## src/rtl/alu_ctrl.sv

```systemverilog
// alu_ctrl: sequencing controller for the 16-bit combinational ALU.
// Accepts one operation per valid/ready request and registers the operands and opcode onto
// the ALU inputs. It holds them for a fixed number of cycles: MULDIV_LAT for MUL/DIV/MOD,
// one cycle for everything else. It then returns the result, a writeback qualifier and the
// flags over a valid/ready response port, and maintains the architectural flag register.
// Optional feature: define ALU_DIV_ZERO_TRAP_EN to trap DIV/MOD with B=0 as an error response.

module alu_ctrl #(
  parameter int unsigned MULDIV_LAT = 4
) (
  input  logic        clk,
  input  logic        rst_n,
  // request port
  input  logic        req_valid,
  output logic        req_ready,
  input  logic [5:0]  req_opcode,
  input  logic [15:0] req_a,
  input  logic [15:0] req_b,
  input  logic [2:0]  req_dst,
  // ALU side
  output logic [15:0] alu_a,
  output logic [15:0] alu_b,
  output logic [5:0]  alu_opcode,
  input  logic [15:0] alu_out,
  input  logic        alu_z,
  input  logic        alu_n,
  input  logic        alu_c,
  input  logic        alu_o,
  // response port
  output logic        rsp_valid,
  input  logic        rsp_ready,
  output logic [15:0] rsp_data,
  output logic [2:0]  rsp_dst,
  output logic        rsp_wb,
  output logic        rsp_err,
  output logic [3:0]  flags
);

  localparam logic [5:0] OpFirst = 6'b001010;  // ADD
  localparam logic [5:0] OpMov   = 6'b010000;
  localparam logic [5:0] OpMul   = 6'b010001;
  localparam logic [5:0] OpDiv   = 6'b010010;
  localparam logic [5:0] OpMod   = 6'b010011;
  localparam logic [5:0] OpCmp   = 6'b011000;
  localparam logic [5:0] OpTst   = 6'b011001;
  localparam logic [5:0] OpLast  = 6'b011011;  // DEC

  // Counter reload for the multicycle ops; EXEC lasts HoldLoad+1 cycles.
  localparam logic [3:0] HoldLoad = 4'(MULDIV_LAT - 1);

  typedef enum logic [1:0] {StIdle, StExec, StResp} state_e;

  state_e      state_q, state_d;
  logic [3:0]  cnt_q, cnt_d;
  logic [5:0]  op_q;
  logic [15:0] a_q, b_q;
  logic [2:0]  dst_q;
  logic [15:0] rsp_data_q;
  logic [2:0]  rsp_dst_q;
  logic        rsp_wb_q, rsp_err_q;
  logic [3:0]  flags_q;

  logic accept, finish;
  logic req_trap, exe_trap, exe_ok;

  function automatic logic is_legal(input logic [5:0] op);
    return (op >= OpFirst) && (op <= OpLast);
  endfunction

  function automatic logic is_muldiv(input logic [5:0] op);
    return (op == OpMul) || (op == OpDiv) || (op == OpMod);
  endfunction

`ifdef ALU_DIV_ZERO_TRAP_EN
  assign req_trap = ((req_opcode == OpDiv) || (req_opcode == OpMod)) && (req_b == 16'h0000);
  assign exe_trap = ((op_q == OpDiv) || (op_q == OpMod)) && (b_q == 16'h0000);
`else
  assign req_trap = 1'b0;
  assign exe_trap = 1'b0;
`endif

  // A legal, non-trapping op returns the ALU result; everything else is an error response.
  assign exe_ok = is_legal(op_q) && !exe_trap;

  // Next-state, hold counter and capture strobes
  always_comb begin
    state_d = state_q;
    cnt_d   = cnt_q;
    accept  = 1'b0;
    finish  = 1'b0;
    unique case (state_q)
      StIdle: begin
        if (req_valid) begin
          accept  = 1'b1;
          state_d = StExec;
          cnt_d   = (is_muldiv(req_opcode) && !req_trap) ? HoldLoad : 4'd0;
        end
      end
      StExec: begin
        if (cnt_q == 4'd0) begin
          finish  = 1'b1;
          state_d = StResp;
        end else begin
          cnt_d = cnt_q - 4'd1;
        end
      end
      StResp: begin
        if (rsp_ready) begin
          state_d = StIdle;
        end
      end
      default: state_d = StIdle;
    endcase
  end

  // State and hold counter registers
  always_ff @(posedge clk or negedge rst_n) begin
    if (!rst_n) begin
      state_q <= StIdle;
      cnt_q   <= 4'd0;
    end else begin
      state_q <= state_d;
      cnt_q   <= cnt_d;
    end
  end

  // Operand/opcode capture; these drive the ALU and change only on acceptance
  always_ff @(posedge clk or negedge rst_n) begin
    if (!rst_n) begin
      op_q  <= 6'b000000;
      a_q   <= 16'h0000;
      b_q   <= 16'h0000;
      dst_q <= 3'd0;
    end else if (accept) begin
      op_q  <= req_opcode;
      a_q   <= req_a;
      b_q   <= req_b;
      dst_q <= req_dst;
    end
  end

  // Response and architectural flag registers, loaded on the EXEC->RESP edge
  always_ff @(posedge clk or negedge rst_n) begin
    if (!rst_n) begin
      rsp_data_q <= 16'h0000;
      rsp_dst_q  <= 3'd0;
      rsp_wb_q   <= 1'b0;
      rsp_err_q  <= 1'b0;
      flags_q    <= 4'b0000;
    end else if (finish) begin
      rsp_data_q <= exe_ok ? alu_out : 16'h0000;
      rsp_dst_q  <= dst_q;
      rsp_err_q  <= !exe_ok;
      // CMP/TST only set flags; they have no register result
      rsp_wb_q   <= exe_ok && (op_q != OpCmp) && (op_q != OpTst);
      if (exe_ok && (op_q != OpMov)) begin
        flags_q <= {alu_z, alu_n, alu_c, alu_o};
      end
    end
  end

  assign req_ready  = (state_q == StIdle);
  assign rsp_valid  = (state_q == StResp);
  assign alu_a      = a_q;
  assign alu_b      = b_q;
  assign alu_opcode = op_q;
  assign rsp_data   = rsp_data_q;
  assign rsp_dst    = rsp_dst_q;
  assign rsp_wb     = rsp_wb_q;
  assign rsp_err    = rsp_err_q;
  assign flags      = flags_q;

endmodule

```

## config.mk

```make
export PLATFORM = ihp-sg13g2
export DESIGN_NAME = alu_ctrl
export DESIGN_NICKNAME = d
export VERILOG_FILES = /design/src/rtl/alu_ctrl.sv
export SDC_FILE = /design/constraint.sdc
export NUM_CORES = 1
export LEC_CHECK = 0
export BUFFER_PORTS_ARGS = -buffer_cell sg13g2_buf_2
export CAP_MARGIN = 0
export CORE_MARGIN = 22
export CORE_UTILIZATION = 49
export DETAILED_ROUTE_END_ITERATION = 8
export HOLD_SLACK_MARGIN = 0.1
export PLACE_DENSITY = 0.9
export SLEW_MARGIN = 15
export SYNTH_ARGS = -nofsm -noshare
export SYNTH_HDL_FRONTEND = slang
export SYNTH_SLANG_ARGS = --single-unit
```

## constraint.sdc

```tcl
create_clock -name clk -period 1.5 [get_ports clk]
set_input_delay 0.3 -clock clk [delete_from_list [all_inputs] [get_ports clk]]
set_output_delay 0.3 -clock clk [all_outputs]
set_load 0.05 [all_outputs]
```

Word level (Yosys, flattened, before mapping)
Cells that the tools add are included.

word-level totals
  register bits after elaboration = 72
  bits in latches = 0
  bits in writable memories = 0
  memory bits (read-only) = 0
  bits of input ports = 65
  output and inout port bits = 65
  word-level logic and storage cells = 52
  memories = 0

cells by class
  $add $sub $neg = 1
  $mul = 0
  divide/modulo/power cells = 0
  $lt $le $gt $ge = 2
  equal/unequal tests = 12
  shift-type cells = 0
  multiplexer cells = 13
  bitwise logic cells = 0
  reduce and logical (&&, ||, !) cells = 13

operator list
  kind                                                 count
  equality test 6 x 5 -> 1 bit, second input constant  3
  != test 6 x 5 -> 1 bit, second input constant        3
  two-way mux 16 bit                                   1
  two-way mux 2 bit                                    4
  two-way mux 4 bit                                    2
  case mux 4 bit (2 select lines)                      1
  >= comparator 6 x 4 -> 1 bit, second input constant  1
  <= comparator 6 x 5 -> 1 bit, second input constant  1
  != test 2 bit, second input constant                 3
  case mux 2 bit (3 select lines)                      1
  AND reduction 3 bit                                  2
  logical AND 1 bit                                    4
  logical NOT 4 bit                                    1
  two-way mux 1 bit                                    4
  subtractor 4 x 1 -> 4 bit, second input constant     1
  equality test 2 x 1 -> 1 bit, second input constant  1
  equality test 2 bit, second input constant           1
  logical NOT 2 bit                                    1
  logical OR 1 bit                                     2
  != test 2 x 1 -> 1 bit, second input constant        1
  AND reduction 2 bit                                  1
  nonzero test 2 bit                                   1
  logical NOT 1 bit                                    1

Longest topological paths before layout
Gate-level depths: netlist (run 1).

  depth after elaboration = 6
  gate-level depth with buffers = 6
  mapped depth without buffers = 4

Worst setup path after synthesis (run 1)
OpenSTA, ideal clock, no wires.

  kind = reg-to-reg
  from = reg state_q[0]
  to = reg a_q[10], in the netlist alu_a[10]
  setup time = 0.121 ns
  data arrival time = 1.146 ns
  required time = 1.379 ns
  path slack = 0.234 ns
  cell stages (with the launch flop) = 6
  buffers on the path = 2
  period minus slack after synthesis = 1.266 ns
  cell sequence = dfrbpq_1 > nor2_1 > nand2_1 > buf_2 > buf_2 > mux2_1

between the ends
  cells in the longest elaborated chain, start to end = 2

ends and longest elaborated chain
  what                      RTL line  source
  start: declaration        53        state_e state_q, state_d;
  start signal: assignment  119       state_q <= StIdle;
  start signal: assignment  122       state_q <= state_d;
  logical NOT 2 bit         n/a
  net req_ready             15        output logic req_ready,
  two-way mux 1 bit         91        unique case (state_q)
  end signal: assignment    136       a_q <= req_a;
  end: declaration          56        logic [15:0] a_q, b_q;

The timed path passes the listed nets, and every way through them passes these cells.
A chain may end at the register's enable or synchronous reset.

Final worst setup path (run 1)
  from = reg cnt_q[0]
  to = reg rsp_data_q[2], in the netlist rsp_data[2]

between the ends
  cells in the longest elaborated chain, start to end = 3

ends and longest elaborated chain
  what                      RTL line  source
  start: declaration        54        logic [3:0] cnt_q, cnt_d;
  start signal: assignment  123       cnt_q <= cnt_d;
  logical NOT 4 bit         100       if (cnt_q == 4'd0) begin
  two-way mux 1 bit         100
  two-way mux 1 bit         91
  end signal: assignment    151       rsp_data_q <= exe_ok ? alu_out : 16'h0000;
  end: declaration          58        logic [15:0] rsp_data_q;

No other way between the ends.

==> results.md, run 1 <==
Yosys:
- The count of yosys warnings during synthesis is 1.
- The most used flip-flop cell after synthesis is sg13g2_dfrbpq_1.
- The synthesized design spends more area on one cell type than any other, namely sg13g2_dfrbpq_1.
- The fraction of synthesized cell area in xor and xnor cells is 0%.
- Of the total synthesized cell area, the portion taken by AND, OR, NAND and NOR gates is 10.22%.
- The portion of netlist area occupied by mux cells is 16.53%.
- The area share of the leading cell type in the synthesized netlist is 65.59%.
- By area, the combinational part of the netlist is dominated by multiplexers.
- Yosys attributes the largest share of cell area to sg13g2_dfrbpq_1 (66%), sg13g2_mux2_1 (17%), sg13g2_nand2_1 (5.1%).
- The most common cell in the synthesized netlist is sg13g2_dfrbpq_1.
- The area fraction in compound gates after synthesis is 5.331%.
- The net count after synthesis is 296.
- The mapped netlist covers 5378 µm².
- The post-synthesis register bit count is 72.
- After synthesis, the mean cell area works out to 23.28 µm².
- Summing the sequential cell areas from Yosys gives 65.59% of the chip area.
- In the synthesized netlist, the cells that appear most often are sg13g2_dfrbpq_1 (72), sg13g2_mux2_1 (49), sg13g2_nand2_1 (38).
- The number of distinct library cells after synthesis is 22.
- Synthesis produced 231 cells.

Clock tree:
- The master cell of the clock root buffer is sg13g2_buf_4.
- The CTS buffer count is 17.
- Buffers inserted to repair hold after CTS numbered 0.
- Clock-pin slew was measured on the worst setup and hold paths at 0.03 ns.
- The H-tree was split into 4 levels.
- The latest clock arrival within the worst-skew pair is 0.33 ns.
- The clock passes through at most 2 buffers.
- The post-CTS repair timing setup buffer count is 0.
- The post-CTS resize count is 0.
- The CTS tree is done.
- Counting every sink on the clock net gives 72.

Placement:
- The routability-driven placement congestion ratio is 0.5598.
- The area of placed instances is 6701 µm².
- The half-perimeter wire length after placement is 9656 µm.
- The number of buffers inserted by port buffering is 129.
- The number of cells after detailed placement is 377.

Timing:
- Setup repair after global routing left no endpoint under its margin.
- Setup violations remaining at the end of the flow were counted as 0.
- For the pin with the worst max-slew slack, the measured transition is 0.3766 ns.
- The aggregate negative setup slack is 0 ns.
- The number of hold violations in the final report was 0.
- The clock tree skew after final layout is 0.001856 ns.
- The max-fanout violation count is 1.
- The tightest hold path in the finished design has a slack of 0.1401 ns.
- The smallest clock period supported by the final layout is computed as 1.242 ns.
- Measured against its own limit, the worst slew margin works out to 84.98%.
- The final count of pins violating max slew came to 0.
- The share of the clock period used by the worst path is 82.79%.
- Static timing analysis puts the maximum clock frequency at 805.2 MHz.

Cells and area:
- 0 antenna diodes ended up in the layout.
- Fill cells in the final layout number 515.
- The post-route cell area is 7136 µm².
- The count of placed standard cells in the final layout, fillers left out is 402.
- The final layout net count is 461.
- The proportion of layout cells with a drive suffix above 1 is 38.81%.
- From synthesis to final layout, the design area changed by 32.69%.

GRT:
- The total congestion overflow is 0.
- Global routing used 7.314% of the available tracks across all layers.
- The number of global-route vias before repair was 2,378.
- Entering global routing, the biggest net connects 17 pins.
- The number of antenna violations at the first check in global routing is 0.
- The wire length of the first global-routing pass is 17,150 µm.

Critical path:
- In this run the critical register-to-register path is launched from cnt_q[0].
- STA puts the critical path data arrival time at 1.44 ns.
- For flop-to-flop paths, the worst setup slack is 0.26 ns.
- The largest fanout on the critical path is 8.
- The startpoint class of the critical path is a flip-flop.
- In this design, the stage delay of the slowest critical-path cell is 0.23 ns.
- The launching instance or port of the critical path is cnt_q[0].
- The end of the worst register-to-register path is rsp_data[2].
- STA puts the critical path data required time at 1.70 ns.
- The critical path class is reg -> reg.
- By instance count, the cell type seen most on the critical path is sg13g2_buf_1.
- The worst setup path is captured at a flip-flop.
- For the worst flop-to-flop path, the logic depth is 5.
- In this run the worst setup path terminates at rsp_data[2].
- The standard cell with the maximum stage delay on the critical path is sg13g2_dfrbpq_1.
- The critical path goes through nor4_2, nand2b_1, buf_1, buf_1, o21ai_1.

Routing:
- Using the TritonRoute via totals, the vias-per-cell ratio works out to 5.465.
- The count of nets left with antenna violations once routing finished came out at 0.
- The remaining design rule violation count is 0.
- The wire length per cell after detailed routing is 29.23 µm.
- The wire length after detailed routing is 11,750 µm.
- In this run, the number of DRC markers left after iteration 0 of detailed routing was 81.
- The number of detailed-route iterations in the first pass is 4.
- The vias after detailed routing is 2,197.

Power:
- The leakage power is 0.2736 µW.
- Power spread over the standard cell area amounts to 1197 nW/µm².
- The design draws 8539 µW.
- The worst-case vdd ir drop is 14.04 mV.

Status:
- The checks that failed: fanout limit.
- The run finished, with violations left.

Floorplanning:
- The number of tap cells inserted is 0.
- The initialized floorplan defines 27 standard-cell rows.
- The floorplan step defined a die boundary enclosing 22,130 µm².
- The die is 148.8 µm tall.
- For this configuration, the core starts out at a cell density of 50.36%.
- The count of pins on the block boundary is 130.
- The die is 148.8 µm wide.
- The area of the core is 10,680 µm².

Flow run:
- Max-cap violations in this run came to 0.

Worst hold path:
- The path class of the tightest hold or removal check is in -> reg.
==> how the worst min path moves through the flow <==
stage | startpoint | end | slack [ns] | cells after the start
2_1_floorplan | cnt_q[3] | cnt_q[3] | 0.27 | 2
3_3_place_gp | rsp_data[2] | rsp_data[2] | 0.27 | 2
3_5_place_dp | rsp_wb | rsp_wb | 0.28 | 2
4_1_cts | alu_out[1] | rsp_data[1] | 0.13 | 3
5_1_grt | alu_out[0] | rsp_data[0] | 0.12 | 3
6_report | alu_out[13] | rsp_data[13] | 0.14 | 3
==> final cells by class <==
cell class,count,area (µm²),share of cell area [%]
clock inverters,8,43.55,0.6102
inverters,2,10.89,0.1526
flip-flops and latches,72,3527,49.43
clock buffers,17,391.9,5.492
multi-input cells,144,1725,24.18
repair buffers,159,1437,20.14
==> routing by layer <==
metal   track usage, %  up-vias  wire (µm)
Metal1               -     1195          -
Metal2           18.70      992       6633
Metal3           11.44       10       5078
Metal4               0        0         36
Metal5               0        -          0
==> flip-flops by register name, indices dropped and copies added (netlist names) <==
name        cells
rsp_err         1
flags           4
rsp_wb          1
rsp_data       16
alu_a          16
dst_q           3
alu_opcode      6
rsp_dst         3
state_q         2
alu_b          16
cnt_q           4
==> report_power, final <==
part | switching [µW] | total [µW] | internal (µW)
Sequential | 327 | 4060 | 3740
Combinational | 2020 | 3150 | 1130
Clock | 508 | 1330 | 818
==> cells by family after synthesis <==
kind of cell / after synthesis
multiplexers: 49
AO/OA/AOI/OAI: 30
buffers and inverters: 15
AND/OR/NAND/NOR: 65
flip-flops: 72
==> worst max-delay path, delay by kind of cell (launching register included) <==
kind / cells / cell delay [ns]
AOI/OAI and AO/OA: 1 / 0.11
buffers and inverters: 2 / 0.37
and+or+nand+nor: 2 / 0.40
DFF: 1 / 0.23
==> stage by stage <==
step,worst slack [ns],util [%]
floorplan,0.2336,-
global placement,0.3403,62.74
detailed placement,0.2666,62.74
CTS,0.2557,66.82
global route,0.1186,66.82
finish,0.2581,66.82
==> cell usage in the layout, fill, tap and decap left out <==
master and instances:
sg13g2_buf_1 22, sg13g2_nand2_1 38, sg13g2_o21ai_1 23, sg13g2_a21oi_1 4, sg13g2_nor2b_1 2, sg13g2_buf_2 134, sg13g2_dfrbpq_1 72, sg13g2_or2_1 2
sg13g2_buf_8 18, sg13g2_a21o_1 1, sg13g2_nor4_1 2, sg13g2_a221oi_1 2, sg13g2_and2_1 3, sg13g2_nand2b_1 4, sg13g2_nor2_1 6, sg13g2_or3_1 2
sg13g2_buf_4 2, sg13g2_mux2_1 49, sg13g2_nor3_1 2, sg13g2_nand2b_2 1, sg13g2_or4_1 2, sg13g2_inv_1 10, sg13g2_nor4_2 1
No activity file was read; power rests on OpenSTA's default activity.
==> run 2, diff against run 1 <==
- clock period: 1.5 -> 1.2 ns (I/O delays scaled with it)
==> run 2 against run 1 <==
Against the previous run: the flow still finishes with violations (fanout limit); sequential power is 26% higher; flip-flop and latch count is the same; clock power grew 26%.
==> results.md, run 2 (synthesis gave the netlist of run 1 again) <==
Timing:
- The clock tree skew after final layout is 0.004796 ns.
- The max-fanout violation count is 1.
- Static timing analysis puts the maximum clock frequency at 851.9 MHz.
- The routed design could run at a clock period as short as 1.174 ns.
- The number of hold violations in the final report is 0.
- The transition time of the tightest slew-check pin is 0.2253 ns.
- The final count of negative-setup-slack endpoints is 0.
- The normalized max-slew margin is 91.02%.
- The share of the clock period used by the worst path is 97.82%.
- The final count of pins violating max slew came to 0.
- After routing, the total negative slack on setup checks comes to 0 ns.

Power:
- The worst-case vdd ir drop is 16.29 mV.
- The power per cell area is 1339 nW/µm².
- For this design the static power due to leakage is 0.2392 µW.
- The power after layout is 10,920 µW.

Floorplanning:
- The die is 148.8 µm wide.
- The area of the core is 10,680 µm².
- The effective utilization at floorplan is 50.36%.
- The number of rows in the core area is 27.
- The count of pins on the block boundary is 130.
- The number of tap cells inserted is 0.
- The vertical extent of the die is 148.8 µm.
- The floorplan step defined a die boundary enclosing 22,130 µm².

Critical path:
- The count of buffering cells on the critical path with inverters included is 0.
- The critical path endpoint category is a flip-flop.
- The critical path class is reg -> reg.
- The largest individual stage delay along the critical path comes from the cell sg13g2_or4_1.
- Grouping stages by cell kind, the critical path spends the most delay in simple AND/OR/NAND/NOR gates.
- The data required time at the worst endpoint is 1.41 ns.
- The startpoint class of the critical path is a flip-flop.
- Along the worst path, the maximum fanout reaches 5.
- Data arrives at the worst endpoint at 1.38 ns.
- Traced cell by cell, the critical path runs through nor4_2, nand2b_1, or4_1, mux2_1.
- The biggest cell delay along the critical path is 0.32 ns.

Clock tree:
- The number of clock buffers added by TritonCTS is 17.
- CTS placed an instance of sg13g2_buf_4 at the clock tree root.
- The number of buffers between clock root and the deepest sink is 2.
- The total clock sinks is 72.
- At the later pin of the worst-skew pair, clock insertion delay measures 0.33 ns.
- The CTS tree is done.
- After clock tree synthesis, the clock-pin slew on the worst setup and hold paths is 0.03 ns.
- The level count of the clock H-tree is 4.
- Once the clock tree was built, the resizer swapped 0 gates to a different size.

Routing:
- Detailed routing inserted a total of 2,557 vias.
- The amount of wire on Metal4 after detailed routing is 334 µm.
- The wire length after detailed routing is 13,990 µm.
- The wire length per cell after detailed routing is 29.71 µm.
- Once detail routing completed, the nets flagged for antenna violations numbered 0.
- The Metal3 wire length is 5318 µm.
- The via-per-instance ratio is 5.429.
- After the first detailed-routing iteration, the DRC count stood at 162.
- The wire length on Metal2 is 8339 µm.
- In the routed design, unresolved DRC markers number 0.
- The number of detailed-route iterations in the first pass is 4.

Flow run:
- The number of maximum-capacitance constraint violations is 0.

GRT:
- Global routing consumed, over all layers together, 8.727% of the routing resources.
- The number of global-route vias before repair is 2,705.
- Entering global routing, the biggest net connects 17 pins.
- The first global-routing pass estimated 20,650 µm of wire.
- The total congestion overflow is 0.
- The number of antenna violations at the first check in global routing was 0.

Cells and area:
- The library cell used most frequently in the layout, excluding fill and tap cells, is sg13g2_buf_2.
- 0 antenna diodes ended up in the layout.
- In the layout the commonest cells are sg13g2_buf_2 (140), sg13g2_dfrbpq_1 (72), sg13g2_dlygate4sd3_1 (60).
- Fill cells in the final layout number 414.
- The final layout net count is 530.
- The area of the multi-input gates is 1729 µm².
- Measured on the finished design, the core utilization comes to 76.37%.
- Compared with the post-synthesis result, the final layout area differs by 51.65%.
- The sequential cell area in the final layout is 3527 µm².
- The proportion of layout cells with a drive suffix above 1 is 33.97%.

Placement:
- The routability-driven placement congestion ratio is 0.5572.
- During placement, the flow inserted port buffers numbering 129.
- The half-perimeter wire length after placement is 9592 µm.

Worst hold path:
- The tightest min-delay check is of the in -> reg type.

Status:
- The checks that failed: fanout limit.
- The run finished, with violations left.
[run 2: cell types whose count changed in the layout (fill, tap and decap cells not counted), sizes merged]
cell / before / now
dlygate4sd3: 0 / 60
buf: 176 / 185
[run 2: stage by stage]
step / std cells / hold slack (ns) / setup WS [ns] / cell area (µm²)
finish: 471 / 0.1218 / 0.02619 / 8156
global route: 471 / 0.1007 / -0.01170 / 8156
CTS: 466 / 0.1010 / 0.05759 / 8090
detailed placement: 384 / 0.2746 / 0.06603 / 6724
global placement: 384 / 0.2710 / 0.1448 / 6724
floorplan: 231 / 0.2676 / 0.03707 / 5382
[run 2: layer usage]
| metal | vias up | global-route usage [%] | part of all wire, % |
|---|---|---|---|
| Metal4 | 0 | 0.3181 | 2.4 |
| Metal2 | 1176 | 24.70 | 60 |
| Metal1 | 1329 | - | - |
| Metal3 | 52 | 11.60 | 38 |
| Metal5 | - | 0 | 0 |
[run 2: area by class of cell]
type                       instances  area share (%)
clock inverter                     8          0.5339
timing repair buffer             228           30.08
multi-input combinational        144           21.20
clock buffer                      17           4.805
sequential                        72           43.25
inverter                           2          0.1335
[run 2: repair_timing]
action                                  in CTS  in global routing
hold buffers                                57                  3
setup buffers                                0                  2
hold endpoints to repair                    57                  3
endpoints found under the setup margin       0                  5
[run 2: path summary, 6_finish.rpt]
path	from	to	slack, ns	depth (start not counted)
worst max register to register	cnt_q[1]	flags[3]	0.03	4
worst max-delay path	cnt_q[1]	flags[3]	0.03	4
min in group asynchronous	rst_n	alu_a[8]	0.49	2
worst min register to register	rsp_data[9]	rsp_data[9]	0.28	2
max in group asynchronous	rst_n	rsp_data[13]	0.25	4
worst min-delay path	req_b[12]	alu_b[12]	0.12	2
[run 2: where the power goes]
group | internal, µW | switching, µW | total (µW)
sequential | 4670 | 427 | 5100
combinational | 1540 | 2600 | 4150
clock | 1020 | 655 | 1680
total | 7230 | 3690 | 10900
==> run 3, diff against run 2 <==
- BUFFER_PORTS_ARGS: -buffer_cell sg13g2_buf_2 -> not set
- CORE_UTILIZATION: 49 -> 56
- DONT_BUFFER_PORTS: not set -> 1
- PLACE_DENSITY: 0.9 -> 0.85
==> run 3 against run 2 <==
Against the previous run: global-route usage fell by 0.65 points; maximum frequency rose by 5.6%; non-clock buffer count fell by 136; clock-buffer cell count did not move; final area fell by 15%; worst hold slack got worse by 0.11 ns; critical endpoint is now req_ready; die area fell by 8.9%; the run still ends with fanout limit unresolved; sequential power rose by 28%; largest cell class unchanged.
==> results.md, run 3 (synthesis gave the netlist of run 1 again) <==
Status:
- The run finished, with violations left.
- The checks that failed: fanout limit.

Critical path:
- The largest fanout on the critical path is 3.
- The critical path class is reg -> out.
- The source of the worst register-to-register timing path is cnt_q[2].
- The end of the worst register-to-register path is rsp_data[15].
- The startpoint class of the critical path is a flip-flop.
- The data required time at the worst endpoint is 0.96 ns.
- The minimum setup slack among reg-to-reg paths is 0.09 ns.
- The most critical setup path has its startpoint at state_q[0].
- The worst setup path is captured at an output port.
- Data on the critical path arrives at its endpoint at 0.87 ns.
- The worst-case reg-to-reg path depth is 7.

Routing:
- Dividing the detail-routed wire length by the instance count gives 34.87 µm.
- The Metal3 wire length is 4492 µm.
- The first detailed-routing pass took 4 iterations.
- Detailed routing placed a total of 200 µm of wire on Metal4.
- After detailed routing, the number of vias per cell comes to 6.152.
- The detailed router put a total of 6987 µm of wire on Metal2.
- The routed layout has 2,061 vias.
- The count of routing violations after the opening detailed-route iteration is 198.
- The wire length after detailed routing is 11,680 µm.
- For this run, design rule violations remaining after detail routing come to 0.
- The count of nets left with antenna violations after detail routing is 0.

Clock tree:
- The longest clock path from root to sink contains 2 buffers.
- The clock transition time at the flip-flop clock pins of the worst setup and hold paths is 0.03 ns.
- The H-tree was split into 4 levels.
- TritonCTS built the clock tree.
- The total clock sinks is 72.
- In this run, CTS created clock tree buffers numbering 17.
- Hold repair after CTS inserted 62 buffers.
- The master cell of the clock root buffer is sg13g2_buf_4.
- At the later pin of the worst-skew pair, clock insertion delay measures 0.33 ns.

Timing:
- For the finished layout, the period the worst path requires is 1.112 ns.
- Setup repair after global routing left no endpoint under its margin.
- For the pin with the worst max-slew slack, the measured transition is 0.2802 ns.
- The final count of negative-setup-slack endpoints is 0.
- The normalized max-slew margin is 88.82%.
- The achievable frequency is 899.5 MHz.
- The max-fanout violation count is 1.
- The final count of pins violating max slew is 0.
- The worst path uses 92.64% of the clock period.
- The clock tree skew after final layout is 0.01084 ns.
- Adding up every negative setup slack in the final design gives 0 ns.
- The number of hold violations in the final report is 0.

Cells and area:
- The library cell used most frequently in the layout, excluding fill and tap cells, is sg13g2_dfrbpq_1.
- The post-route cell area is 6951 µm².
- Compared with the post-synthesis result, the final layout area differs by 29.25%.
- Counting the fill cells in the layout gives 343.
- The post-route netlist has 8.955% of its cells at a drive strength greater than 1.
- The top cell types in the final layout, fill and taps aside, are sg13g2_dfrbpq_1 (72), sg13g2_dlygate4sd3_1 (62), sg13g2_mux2_1 (49).
- The final layout net count is 394.
- 0 antenna diodes ended up in the layout.

GRT:
- The number of antenna violations at the first check in global routing was 0.
- Entering global routing, the biggest net connects 73 pins.
- The total routing usage reported by global routing is 8.077%.
- The total congestion overflow is 0.
- The number of global-route vias before repair is 2,148.
- The wire length of the first global-routing pass is 16,850 µm.

Floorplanning:
- Across the placement rows, the number of tap cells is 0.
- The initial utilization of the core area, before any placement, comes to 58.40%.
- The die covers 20,160 µm².
- The die is 142.0 µm tall.
- The count of pins on the block boundary is 130.
- The number of rows in the core area is 25.
- Measured along the x axis, the die boundary spans 142.0 µm.
- The area of the core is 9208 µm².

Power:
- The power per cell area is 1466 nW/µm².
- The worst-case vdd ir drop is 9.169 mV.
- For this design the static power due to leakage is 0.2077 µW.

Placement:
- The routability-driven placement congestion ratio is 0.5571.
- Summing all placed instances gives a cell area of 5481 µm².
- Detailed placement ended at an HPWL of 7989 µm.
- The number of buffers inserted by port buffering is 0.

Flow run:
- Max-cap violations in this run came to 0.

Worst hold path:
- The path class of the tightest hold or removal check is in -> async.
[run 3: cell count changes in the layout (fill, tap and decap cells not counted), sizes merged]
| cell | previous run | this run |
|---|---|---|
| buf | 185 | 47 |
| dlygate4sd3 | 60 | 62 |
[run 3: where the power goes]
part           switching, µW  internal, µW  total (µW)
Combinational            972          1030        2010
Clock                    626          1020        1650
Sequential              1850          4680        6530
Total                   3450          6740       10200
[run 3: cell type report]
class | count | area, µm² | area share (%)
Sequential cell | 72 | 3527 | 50.74
Clock inverter | 8 | 43.55 | 0.6265
Clock buffer | 17 | 391.9 | 5.638
Timing Repair Buffer | 92 | 1248 | 17.96
Multi-Input combinational cell | 144 | 1729 | 24.88
Inverter | 2 | 10.89 | 0.1566
[run 3: how the worst max path moves through the flow]
| stage | end | slack, ns | depth (start not counted) |
|---|---|---|---|
| after floorplan | rsp_data[7] | 0.04 | 6 |
| after global placement | rsp_data[7] | 0.14 | 7 |
| after detailed placement | rsp_data[11] | 0.05 | 7 |
| after CTS | rsp_valid | 0.04 | 2 |
| after global routing | rsp_data[9] | 0.03 | 7 |
| final | req_ready | 0.09 | 2 |
[run 3: timing repair]
item                                    in CTS  in global routing
endpoints found under the setup margin       0                 15
resized for setup                            0                  3
hold endpoints to repair                   135                 72
setup buffers                                0                  2
[run 3: per-layer routing]
| layer | vias to the layer above | share of wire [%] | global-route usage, % |
|---|---|---|---|
| Metal1 | 1058 | - | - |
| Metal2 | 965 | 60 | 22.93 |
| Metal3 | 38 | 38 | 10.82 |
| Metal4 | 0 | 1.7 | 0.1412 |
| Metal5 | - | 0 | 0 |
[run 3: per-stage QoR]
step	power, µW	hold WS [ns]	setup WS, ns	cells	utilization, %
floorplan	7822	0.2676	0.03707	231	-
global placement	8320	0.2884	0.1358	246	59.53
detailed placement	8388	0.2878	0.04892	246	59.53
CTS	10170	0.01658	0.03696	333	75.25
global route	10580	0.004517	0.02704	335	75.49
finish	10190	0.008003	0.08830	335	75.49
[run 3: critical path, cell delays in order, from the launching register on]
cell and delay (ns):
sg13g2_dfrbpq_1 0.21, sg13g2_nor2_2 0.09, sg13g2_buf_1 0.24
